## config.mk

```make
export PLATFORM = ihp-sg13g2
export DESIGN_NAME = point_mul_dna
export DESIGN_NICKNAME = d
export VERILOG_FILES = /design/src/rtl/point_mul_dna.sv
export SDC_FILE = /design/constraint.sdc
export NUM_CORES = 2
export LEC_CHECK = 0
export BUFFER_PORTS_ARGS = -buffer_cell sg13g2_buf_2
export CAP_MARGIN = 25
export CORE_MARGIN = 24
export CORE_UTILIZATION = 40
export CTS_BUF_LIST = sg13g2_buf_8
export DETAILED_ROUTE_END_ITERATION = 12
export PLACE_DENSITY = 0.52
export SLEW_MARGIN = 30
export SYNTH_ARGS = -nofsm -noshare
export SYNTH_HDL_FRONTEND = slang
export SYNTH_HIERARCHICAL = 1
export SYNTH_SLANG_ARGS = --single-unit
```

## constraint.sdc

```tcl
create_clock -name clk -period 29.2 [get_ports clk]
set_input_delay 4.38 -clock clk [delete_from_list [all_inputs] [get_ports clk]]
set_output_delay 4.38 -clock clk [all_outputs]
set_load 0.05 [all_outputs]
```

## src/rtl/point_mul_dna.sv

```systemverilog
`default_nettype none
// ============================================================================
// Module   : point_mul_dna (with point_mul_dna_pkg, ec_slope_core,
//            point_double, point_add)
// Brief    : MSB-first double-and-add scalar multiplier k*P on
//            y^2 = x^3 + A*x over GF(CURVE_P), affine coordinates.
// Revision : 1.0 - initial release
// ============================================================================

package point_mul_dna_pkg;
    localparam int P_WIDTH = 8;
    localparam logic [P_WIDTH-1:0] CURVE_P = P_WIDTH'(211);
    localparam logic [P_WIDTH-1:0] CURVE_A = P_WIDTH'(1);

    typedef struct packed {
        logic [P_WIDTH-1:0] x;
        logic [P_WIDTH-1:0] y;
    } curve_point_t;

    function automatic logic [P_WIDTH-1:0] f_mul(input logic [P_WIDTH-1:0] a,
                                                 input logic [P_WIDTH-1:0] b);
        logic [2*P_WIDTH-1:0] w_prod;
        logic [2*P_WIDTH-1:0] w_rem;
        w_prod = {{P_WIDTH{1'b0}}, a} * {{P_WIDTH{1'b0}}, b};
        w_rem  = w_prod % {{P_WIDTH{1'b0}}, CURVE_P};
        return w_rem[P_WIDTH-1:0];
    endfunction

    function automatic logic [P_WIDTH-1:0] f_add(input logic [P_WIDTH-1:0] a,
                                                 input logic [P_WIDTH-1:0] b);
        logic [P_WIDTH:0] w_s;
        w_s = {1'b0, a} + {1'b0, b};
        if (w_s >= {1'b0, CURVE_P})
            w_s = w_s - {1'b0, CURVE_P};
        return w_s[P_WIDTH-1:0];
    endfunction

    function automatic logic [P_WIDTH-1:0] f_sub(input logic [P_WIDTH-1:0] a,
                                                 input logic [P_WIDTH-1:0] b);
        if (a >= b)
            return a - b;
        else
            return a + (CURVE_P - b);
    endfunction
endpackage

// Shared slope engine: lambda = num/den via Fermat inversion, then the
// affine result x3 = l^2 - x1 - x2, y3 = l*(x1 - x3) - y1.
module ec_slope_core
    import point_mul_dna_pkg::*;
(
    input  logic               clk,
    input  logic               Reset,
    input  logic [P_WIDTH-1:0] i_num,
    input  logic [P_WIDTH-1:0] i_den,
    input  logic [P_WIDTH-1:0] i_x1,
    input  logic [P_WIDTH-1:0] i_y1,
    input  logic [P_WIDTH-1:0] i_x2,
    output curve_point_t       R,
    output logic               Done
);
    localparam logic [P_WIDTH-1:0] c_INV_EXP = CURVE_P - P_WIDTH'(2);
    localparam int c_BW = $clog2(P_WIDTH);

    typedef enum logic [2:0] {S_EXP, S_LAM, S_X3, S_Y3, S_DONE} state_t;

    state_t             r_state;
    state_t             w_next;
    logic [c_BW-1:0]    r_bit;
    logic [P_WIDTH-1:0] r_num, r_den, r_x1, r_y1, r_x2;
    logic [P_WIDTH-1:0] r_acc, r_lam, r_x3;
    curve_point_t       r_res;
    logic               r_done;
    logic [P_WIDTH-1:0] w_sq;

    assign w_sq = f_mul(r_acc, r_acc);
    assign R    = r_res;
    assign Done = r_done;

    always_comb begin
        w_next = r_state;
        case (r_state)
            S_EXP:   if (r_bit == '0) w_next = S_LAM;
            S_LAM:   w_next = S_X3;
            S_X3:    w_next = S_Y3;
            S_Y3:    w_next = S_DONE;
            default: w_next = S_DONE;
        endcase
    end

    // Reset doubles as the launch strobe: operands are captured here.
    always_ff @(posedge clk) begin
        if (Reset) begin
            r_state <= S_EXP;
            r_bit   <= c_BW'(P_WIDTH - 1);
            r_acc   <= P_WIDTH'(1);
            r_num   <= i_num;
            r_den   <= i_den;
            r_x1    <= i_x1;
            r_y1    <= i_y1;
            r_x2    <= i_x2;
            r_lam   <= '0;
            r_x3    <= '0;
            r_res   <= '0;
            r_done  <= 1'b0;
        end else begin
            r_state <= w_next;
            case (r_state)
                S_EXP: begin
                    r_acc <= c_INV_EXP[r_bit] ? f_mul(w_sq, r_den) : w_sq;
                    r_bit <= r_bit - c_BW'(1);
                end
                S_LAM: r_lam <= f_mul(r_num, r_acc);
                S_X3:  r_x3  <= f_sub(f_sub(f_mul(r_lam, r_lam), r_x1), r_x2);
                S_Y3: begin
                    r_res.x <= r_x3;
                    r_res.y <= f_sub(f_mul(r_lam, f_sub(r_x1, r_x3)), r_y1);
                    r_done  <= 1'b1;
                end
                default: ;
            endcase
        end
    end
endmodule

module point_double
    import point_mul_dna_pkg::*;
(
    input  logic         clk,
    input  logic         Reset,
    input  curve_point_t P,
    output curve_point_t R,
    output logic         Done
);
    logic [P_WIDTH-1:0] w_xx;
    logic [P_WIDTH-1:0] w_num;
    logic [P_WIDTH-1:0] w_den;

    assign w_xx  = f_mul(P.x, P.x);
    assign w_num = f_add(f_add(f_add(w_xx, w_xx), w_xx), CURVE_A);
    assign w_den = f_add(P.y, P.y);

    ec_slope_core u_core (
        .clk   (clk),
        .Reset (Reset),
        .i_num (w_num),
        .i_den (w_den),
        .i_x1  (P.x),
        .i_y1  (P.y),
        .i_x2  (P.x),
        .R     (R),
        .Done  (Done)
    );
endmodule

module point_add
    import point_mul_dna_pkg::*;
(
    input  logic         clk,
    input  logic         Reset,
    input  curve_point_t P,
    input  curve_point_t Q,
    output curve_point_t R,
    output logic         Done
);
    ec_slope_core u_core (
        .clk   (clk),
        .Reset (Reset),
        .i_num (f_sub(Q.y, P.y)),
        .i_den (f_sub(Q.x, P.x)),
        .i_x1  (P.x),
        .i_y1  (P.y),
        .i_x2  (Q.x),
        .R     (R),
        .Done  (Done)
    );
endmodule

module point_mul_dna
    import point_mul_dna_pkg::*;
#(
    parameter int K_WIDTH = P_WIDTH
) (
    input  logic                       clk,
    input  logic                       Reset,
    input  logic                       start,
    input  curve_point_t               P,
    input  logic [K_WIDTH-1:0]         k,
    output logic                       busy,
    output logic                       done,
    output curve_point_t               R,
    output logic                       R_inf,
    output logic [$clog2(K_WIDTH):0]   dbl_count,
    output logic [$clog2(K_WIDTH):0]   add_count
);
    localparam int c_IW = $clog2(K_WIDTH);
    localparam int c_CW = $clog2(K_WIDTH) + 1;

    typedef enum logic [2:0] {
        IDLE, SCAN, DBL_START, DBL_WAIT, ADD_START, ADD_WAIT, NEXT, FINISH
    } state_t;

    state_t            r_state;
    state_t            w_next;
    curve_point_t      r_p;
    logic [K_WIDTH-1:0] r_k;
    logic [c_IW-1:0]   r_i;
    curve_point_t      r_acc;
    logic              r_zero;
    curve_point_t      r_res;
    logic              r_rinf;
    logic              r_busy;
    logic              r_done;
    logic [c_CW-1:0]   r_dbl;
    logic [c_CW-1:0]   r_add;

    logic              w_dbl_rst;
    logic              w_add_rst;
    logic              w_dbl_done;
    logic              w_add_done;
    curve_point_t      w_dbl_r;
    curve_point_t      w_add_r;

    point_double u_dbl (
        .clk   (clk),
        .Reset (w_dbl_rst),
        .P     (r_acc),
        .R     (w_dbl_r),
        .Done  (w_dbl_done)
    );

    point_add u_add (
        .clk   (clk),
        .Reset (w_add_rst),
        .P     (r_acc),
        .Q     (r_p),
        .R     (w_add_r),
        .Done  (w_add_done)
    );

    always_comb begin
        w_next    = r_state;
        w_dbl_rst = Reset || (r_state == DBL_START);
        w_add_rst = Reset || (r_state == ADD_START);
        case (r_state)
            IDLE:      if (start) w_next = (k == '0) ? FINISH : SCAN;
            SCAN:      if (r_k[r_i]) w_next = NEXT;
            NEXT:      w_next = (r_i == '0) ? FINISH : DBL_START;
            DBL_START: w_next = DBL_WAIT;
            DBL_WAIT:  if (w_dbl_done) w_next = r_k[r_i] ? ADD_START : NEXT;
            ADD_START: w_next = ADD_WAIT;
            ADD_WAIT:  if (w_add_done) w_next = NEXT;
            FINISH:    w_next = IDLE;
            default:   w_next = IDLE;
        endcase
    end

    always_ff @(posedge clk) begin
        if (Reset) begin
            r_state <= IDLE;
            r_p     <= '0;
            r_k     <= '0;
            r_i     <= '0;
            r_acc   <= '0;
            r_zero  <= 1'b0;
            r_res   <= '0;
            r_rinf  <= 1'b0;
            r_busy  <= 1'b0;
            r_done  <= 1'b0;
            r_dbl   <= '0;
            r_add   <= '0;
        end else begin
            r_state <= w_next;
            case (r_state)
                IDLE: if (start) begin
                    r_p    <= P;
                    r_k    <= k;
                    r_i    <= c_IW'(K_WIDTH - 1);
                    r_zero <= (k == '0);
                    r_busy <= 1'b1;
                    r_done <= 1'b0;
                    r_dbl  <= '0;
                    r_add  <= '0;
                end
                // Leading zeros are skipped; the first set bit seeds acc with P.
                SCAN: begin
                    if (r_k[r_i])
                        r_acc <= r_p;
                    else
                        r_i <= r_i - c_IW'(1);
                end
                NEXT: if (r_i != '0) r_i <= r_i - c_IW'(1);
                DBL_WAIT: if (w_dbl_done) begin
                    r_acc <= w_dbl_r;
                    r_dbl <= r_dbl + c_CW'(1);
                end
                ADD_WAIT: if (w_add_done) begin
                    r_acc <= w_add_r;
                    r_add <= r_add + c_CW'(1);
                end
                FINISH: begin
                    r_res  <= r_zero ? '0 : r_acc;
                    r_rinf <= r_zero;
                    r_done <= 1'b1;
                    r_busy <= 1'b0;
                end
                default: ;
            endcase
        end
    end

    assign busy      = r_busy;
    assign done      = r_done;
    assign R         = r_res;
    assign R_inf     = r_rinf;
    assign dbl_count = r_dbl;
    assign add_count = r_add;
endmodule

`default_nettype wire
```

# --- After elaboration in Yosys (flattened, before gate mapping) ---
# Memory sizes are Yosys's and may differ from the RTL's. A register that Yosys moved wholly into a read port is not among the register bits.
# Index checks and enable logic that the tools add are counted.
totals:
  word_cells: 228
  register_bits: 240
  mem_bits_ro: 16
  inputBits: 27
  mem_count: 2
  output_inout_bits: 27
op_classes:
  addsub: 42
  reduce_logical: 22
  n_div: 11
  order_cmp: 17
  n_mux: 62
  n_eq_ne: 21
  mul: 11
mem_list:
  columns: ["name", "words", "word_bits", "rd", "rd_clocked_by_memory_dff", "write_ports", "line_no", "rtl"]
  rows:
  - ["(no name shown)", 8, 1, 1, 1, 0, "110", "r_acc <= c_INV_EXP[r_bit] ? f_mul(w_sq, r_den) : w_sq;"]
  - ["(no name shown)", 8, 1, 1, 1, 0, "110", null]
ops:
  columns: ["cell", "n"]
  rows:
  - ["2-to-1 mux 8 bit", 24]
  - ["remainder unit 16 x 8 -> 16 bit, second input constant", 11]
  - ["multiplier 8 x 8 -> 16 bit", 11]
  - ["adder 8 bit", 10]
  - ["greater-or-equal comparator 8 bit", 10]
  - ["subtractor 8 bit", 10]
  - ["subtractor 8 bit, first input constant", 9]
  - ["2-to-1 mux 16 bit", 4]
  - ["one-hot mux 16 bit (3 select lines)", 1]
  - ["2-to-1 mux 3 bit", 15]
  - ["greater-or-equal comparator 9 x 8 -> 1 bit, second input constant", 4]
  - ["subtractor 8 bit, second input constant", 4]
  - ["adder 8 x 8 -> 9 bit", 3]
  - ["one-hot mux 3 bit (3 select lines)", 3]
  - ["one-hot mux 3 bit (8 select lines)", 1]
  - ["equality test 3 x 2 -> 1 bit, second input constant", 6]
  - ["logical NOT 3 bit", 6]
  - ["one-hot mux 4 bit (2 select lines)", 2]
  - ["equality test 3 bit, second input constant", 4]
  - ["less-than comparator 3 x 4 -> 1 bit, second input constant", 3]
  - ["2-to-1 mux 4 bit", 3]
  - ["inequality test 2 bit, second input constant", 6]
  - ["AND reduction 4 bit", 3]
  - ["adder 8 x 1 -> 9 bit, second input constant", 1]
  - ["other kinds (14)", 32]

# --- Longest topological paths before layout ---
depth:
  ltp_word: 11
  mapped_depth: 128
  mapped_depth_nobuf: 78

# --- Modules after synthesis ---
# The synthesis kept the hierarchy.
by_module_without_submodules:
  columns: ["mod", "area_each_um2", "seq_area_each_um2", "n_inst", "cells_each"]
  rows:
  - ["ec_slope_core (u_dbl.u_core)", 66254.6, 4311.0, 1, 6294]
  - ["ec_slope_core (u_add.u_core)", 62648.0, 4311.0, 1, 6036]
  - ["point_double", 15467.8, 0.0, 1, 1491]
  - ["point_mul_dna", 7804.3, 3625.2, 1, 484]
  - ["point_add", 2360.2, 0.0, 1, 240]

# --- Least setup slack after synthesis ---
# No wires, ideal clock.
synth_path:
  path_kind: "reg2reg"
  startpoint: "register u_add.u_core.r_acc[5]"
  endpoint: "register u_add.u_core.r_acc[3]"
  required_ps: 29062
  path_buffers: 39
  path_stages_with_launch: 118
  setup_time_ps: 138
  setup_slack_ps: 16097
  period_less_slack_ps: 13103
  arrival_ps: 12965
  cell_sequence: "dfrbpq_1 > buf_8 > buf_8 > nand4_1 > and3_2 > o21ai_1 > buf_4 > nand3_1 > a21oi_2 > nor2_2 > buf_4 > a221oi_1 > mux2_1 > o21ai_1 > buf_2 > o21ai_1 > buf_2 > buf_4 > [... 82 more ...] > buf_16 > or2_1 > nand3_1 > o21ai_1 > buf_4 > a21o_2 > buf_8 > nand2_2 > buf_8 > mux2_1 > nand3_1 > xnor2_1 > o21ai_1 > buf_4 > mux2_2 > o21ai_1 > nand3_1 > a221oi_1"
synth_via:
  elab_chain_len: 5
synth_rtl:
  columns: ["element", "line_no", "rtl"]
  rows:
  - ["from (decl)", "71", "logic [P_WIDTH-1:0] r_acc, r_lam, r_x3;"]
  - ["from (signal assigned)", "110", null]
  - ["multiplier 8 x 8 -> 16 bit *", "24", "w_prod = {{P_WIDTH{1'b0}}, a} * {{P_WIDTH{1'b0}}, b};"]
  - ["remainder unit 16 x 8 -> 16 bit *", "25", "w_rem = w_prod % {{P_WIDTH{1'b0}}, CURVE_P};"]
  - ["multiplier 8 x 8 -> 16 bit", "24", null]
  - ["remainder unit 16 x 8 -> 16 bit", "25", null]
  - ["2-to-1 mux 8 bit *", "110", null]
# Mark *: on every way between the ends. The rest lies on a longest branch, timed or not.
# A chain may end at the register's enable or synchronous reset.

# --- Final worst setup path ---
layout_path:
  startpoint: "register u_dbl.u_core.r_acc[0]"
  endpoint: "register u_dbl.u_core.r_acc[2]"
layout_via:
  elab_chain_len: 5
layout_rtl:
  columns: ["element", "line_no"]
  rows:
  - ["from (decl)", "71"]
  - ["from (signal assigned)", "110"]
  - ["multiplier 8 x 8 -> 16 bit *", "24"]
  - ["remainder unit 16 x 8 -> 16 bit *", "25"]
  - ["multiplier 8 x 8 -> 16 bit", "24"]
  - ["remainder unit 16 x 8 -> 16 bit", "25"]
  - ["2-to-1 mux 8 bit *", "110"]
# Marked as above.

==> results.py <==
metrics = {
    "status": {
        "status": "completed",
    },
    "floorplan": {
        "start_util_pct": 40.38,
        "fp.dieW_um": 669.6,
        "die_area_mm2": 0.4484,
        "tapCellCount": 0,
        "rows": 163,
        "fp.dieH_um": 669.6,
        "core_area_mm2": 0.3827,
        "ioPinCount": 54,
    },
    "yosys": {
        "synth.yosys.seq_area_share_pct": 7.925,
        "syn-cell-area_mm2": 0.1545,
        "ys_ff_latch": 250,
        "synth_flop_cell": "dfrbpq_1",
        "yosys_warnings": 7,
        "syn_inst": 14545,
        "yosysUniqueCellTypes": 49,
        "synthMuxAreaShare_pct": 5.045,
        "synth_compound_area_share_pct": 26.07,
        "synthSimpleGateAreaFrac_pct": 35.48,
        "synth_comb_area_leader": "simple AND/OR/NAND/NOR gates",
        "synth_area_per_cell_um2": 10.63,
        "synth_xor_xnor_area_share_pct": 10.89,
    },
    "global_routing": {
        "grt_pass1_vias": 89289,
        "grt_pass1_wl_mm": 539.4,
        "grt.total_usage_pct": 9.302,
        "antenna_found_initial": 0,
        "grt_max_degree": 9,
        "grt-ovfl-total": 0,
    },
    "setup_path": {
        "worstPathMaxFanout": 8,
        "regToRegStartpoint": "u_dbl/u_core/r_acc[0]",
        "cp_data_required_time_ns": 29.42,
        "worstSetupEndpointType": "flop",
        "start_kind": "flop",
        "cp_slowest_cell": "a221oi_1",
        "criticalPathCategory": "reg -> reg",
        "reg2reg_slack_ns": 11.81,
        "cp_slowest_stage_delay_ns": 0.47,
        "crit_top_cell": "buf_1",
        "r2r_end": "u_dbl/u_core/r_acc[2]",
        "crit_end": "u_dbl/u_core/r_acc[2]",
        "crit_arrival_ns": 17.61,
        "r2r.worst_path.cells": 86,
        "startpoint": "u_dbl/u_core/r_acc[0]",
    },
    "drt": {
        "dr.pass1.iters": 6,
        "drc": 0,
        "drt_wl_total_mm": 338.7,
        "route.metal3.wl_mm": 150.5,
        "wl_per_cell_um": 24.56,
        "vias": 92369,
        "routed_via_density": 6.697,
        "ant_nets": 0,
        "wl_metal4_mm": 12.32,
        "drt_iter0_drc": 5201,
        "highest_layer": "Metal5",
        "wl_metal2_mm": 175.7,
    },
    "final_layout": {
        "syn_to_final_growth_pct": -6.296,
        "layout_common_cells": "nand2_1 (1719), o21ai_1 (1476), nor2_1 (1274)",
        "fill_cells": 26405,
        "layout-drive-gt1-share_pct": 2.233,
        "final_common_cell": "nand2_1",
        "n_antenna_cell": 0,
        "nNetsFinal": 13805,
        "layoutNonFillerInstCount": 13793,
    },
    "run": {
        "maxCapViolCount": 0,
    },
    "clock_tree": {
        "clock-root-buffer": "buf_8",
        "postCtsSetupRepairBufs": 0,
        "clock_path_buffers": 3,
        "cts_tree": "built",
        "clock_latency_ns": 0.34,
        "cts_made_buffers": 43,
        "clock-sinks": 250,
        "cts_resized": 0,
        "cts_max_level": 3,
        "clk_pin_slew_ns": 0.04,
        "cts_hold_buf": 0,
    },
    "sta": {
        "tns_ns": 0,
        "finClkSkew_ns": 0.02185,
        "finalHoldViolations": 0,
        "fin_crit_ns": 17.39,
        "slew_headroom_pct": 74.83,
        "tightest_slew_ns": 0.6312,
        "rsz0062_at_grt": "no",
        "period_share_pct": 59.57,
        "drv_fanout": 0,
        "slew_violations": 0,
        "fmax_mhz": 57.49,
        "setup_viol": 0,
        "holdWs_ns": 0.2957,
    },
    "placed_design": {
        "dp_cells": 13733,
        "dp_hpwl_mm": 278.4,
        "portBuffers": 53,
        "place.gp.congestion": 0.4767,
    },
    "worst_hold_path": {
        "hp-class": "reg -> reg",
    },
}
sequential cells by signal, indices dropped and copies added (netlist names), 16 cells and up, named ones only:
register        cells
R                  16
r_acc              16
r_p                16
u_add/u_core/R     16
u_dbl/u_core/R     16
worst min path at each step:
stage,cells after the start,from,end,slack (ns)
floorplan,2,u_dbl/u_core/R[5],u_dbl/u_core/R[5],0.27
global placement,2,u_dbl/u_core/R[4],u_dbl/u_core/R[4],0.29
detailed placement,2,R[8],R[8],0.29
CTS,1,u_add/u_core/r_state[2],u_add/u_core/r_state[1],0.30
global route,1,u_add/u_core/r_state[2],u_add/u_core/r_state[1],0.31
finish,2,R[8],R[8],0.30
logic make-up (layout without fill, tap and decap cells):
family,count (synthesis),count (layout)
AO/OA/AOI/OAI,3910,3910
XOR/XNOR,1159,1159
buffers and inverters,2516,1517
flip-flops,250,250
multiplexers,416,416
other,3,250
AND/OR/NAND/NOR,6291,6291
cells in the mapped netlist, types with 288 or more instances:
cell type | count | area [µm²]
a21oi_1 | 1148 | 10410
nand2b_1 | 381 | 3456
o21ai_1 | 1476 | 13390
buf_2 | 496 | 4500
xnor2_1 | 857 | 12440
buf_4 | 288 | 4180
nor3_1 | 427 | 3874
and2_1 | 452 | 4101
nand2_1 | 1719 | 12480
mux2_1 | 399 | 7239
buf_1 | 1054 | 7650
a221oi_1 | 405 | 5879
xor2_1 | 302 | 4384
nand3_1 | 576 | 5225
a21o_1 | 460 | 5842
nor2_1 | 1274 | 9246
a22oi_1 | 368 | 3992
inv_1 | 525 | 2858
worst max-delay path, delay by kind of cell, from the launching register on:
kind	cells	cell delay, ns
flip-flops	1	0.18
AO/OA/AOI/OAI	38	8.31
multiplexers	4	0.73
buffers and inverters	13	2.56
AND/OR/NAND/NOR	21	3.48
XOR/XNOR	10	1.96
per-stage QoR:
| stage | area (µm²) | utilization, % | setup slack (ns) |
|---|---|---|---|
| CTS | 144800 | 37.84 | 11.88 |
| global placement | 143600 | 37.51 | 12.44 |
| floorplan | 156300 | - | 16.10 |
| global route | 144800 | 37.84 | 9.785 |
| finish | 144800 | 37.84 | 11.81 |
| detailed placement | 143600 | 37.51 | 11.90 |
area by class of cell:
| type | count | area (µm²) | share of cell area (%) |
|---|---|---|---|
| Tie cell | 250 | 1814 | 1.253 |
| Clock buffer | 51 | 1203 | 0.8307 |
| Inverter | 553 | 3079 | 2.126 |
| Clock inverter | 9 | 59.88 | 0.04135 |
| Timing Repair Buffer | 904 | 6657 | 4.597 |
| Multi-Input combinational cell | 11776 | 119800 | 82.70 |
| Sequential cell | 250 | 12250 | 8.457 |
metal layers:
layer | vias to the layer above | global-route usage [%]
Metal5 | - | 0
Metal4 | 33 | 0.1025
Metal3 | 2031 | 15.19
Metal2 | 42572 | 22.57
Metal1 | 47733 | -
Power is not shown: default switching activity piles up to over one toggle a cycle in this logic, so the estimate is an artifact.
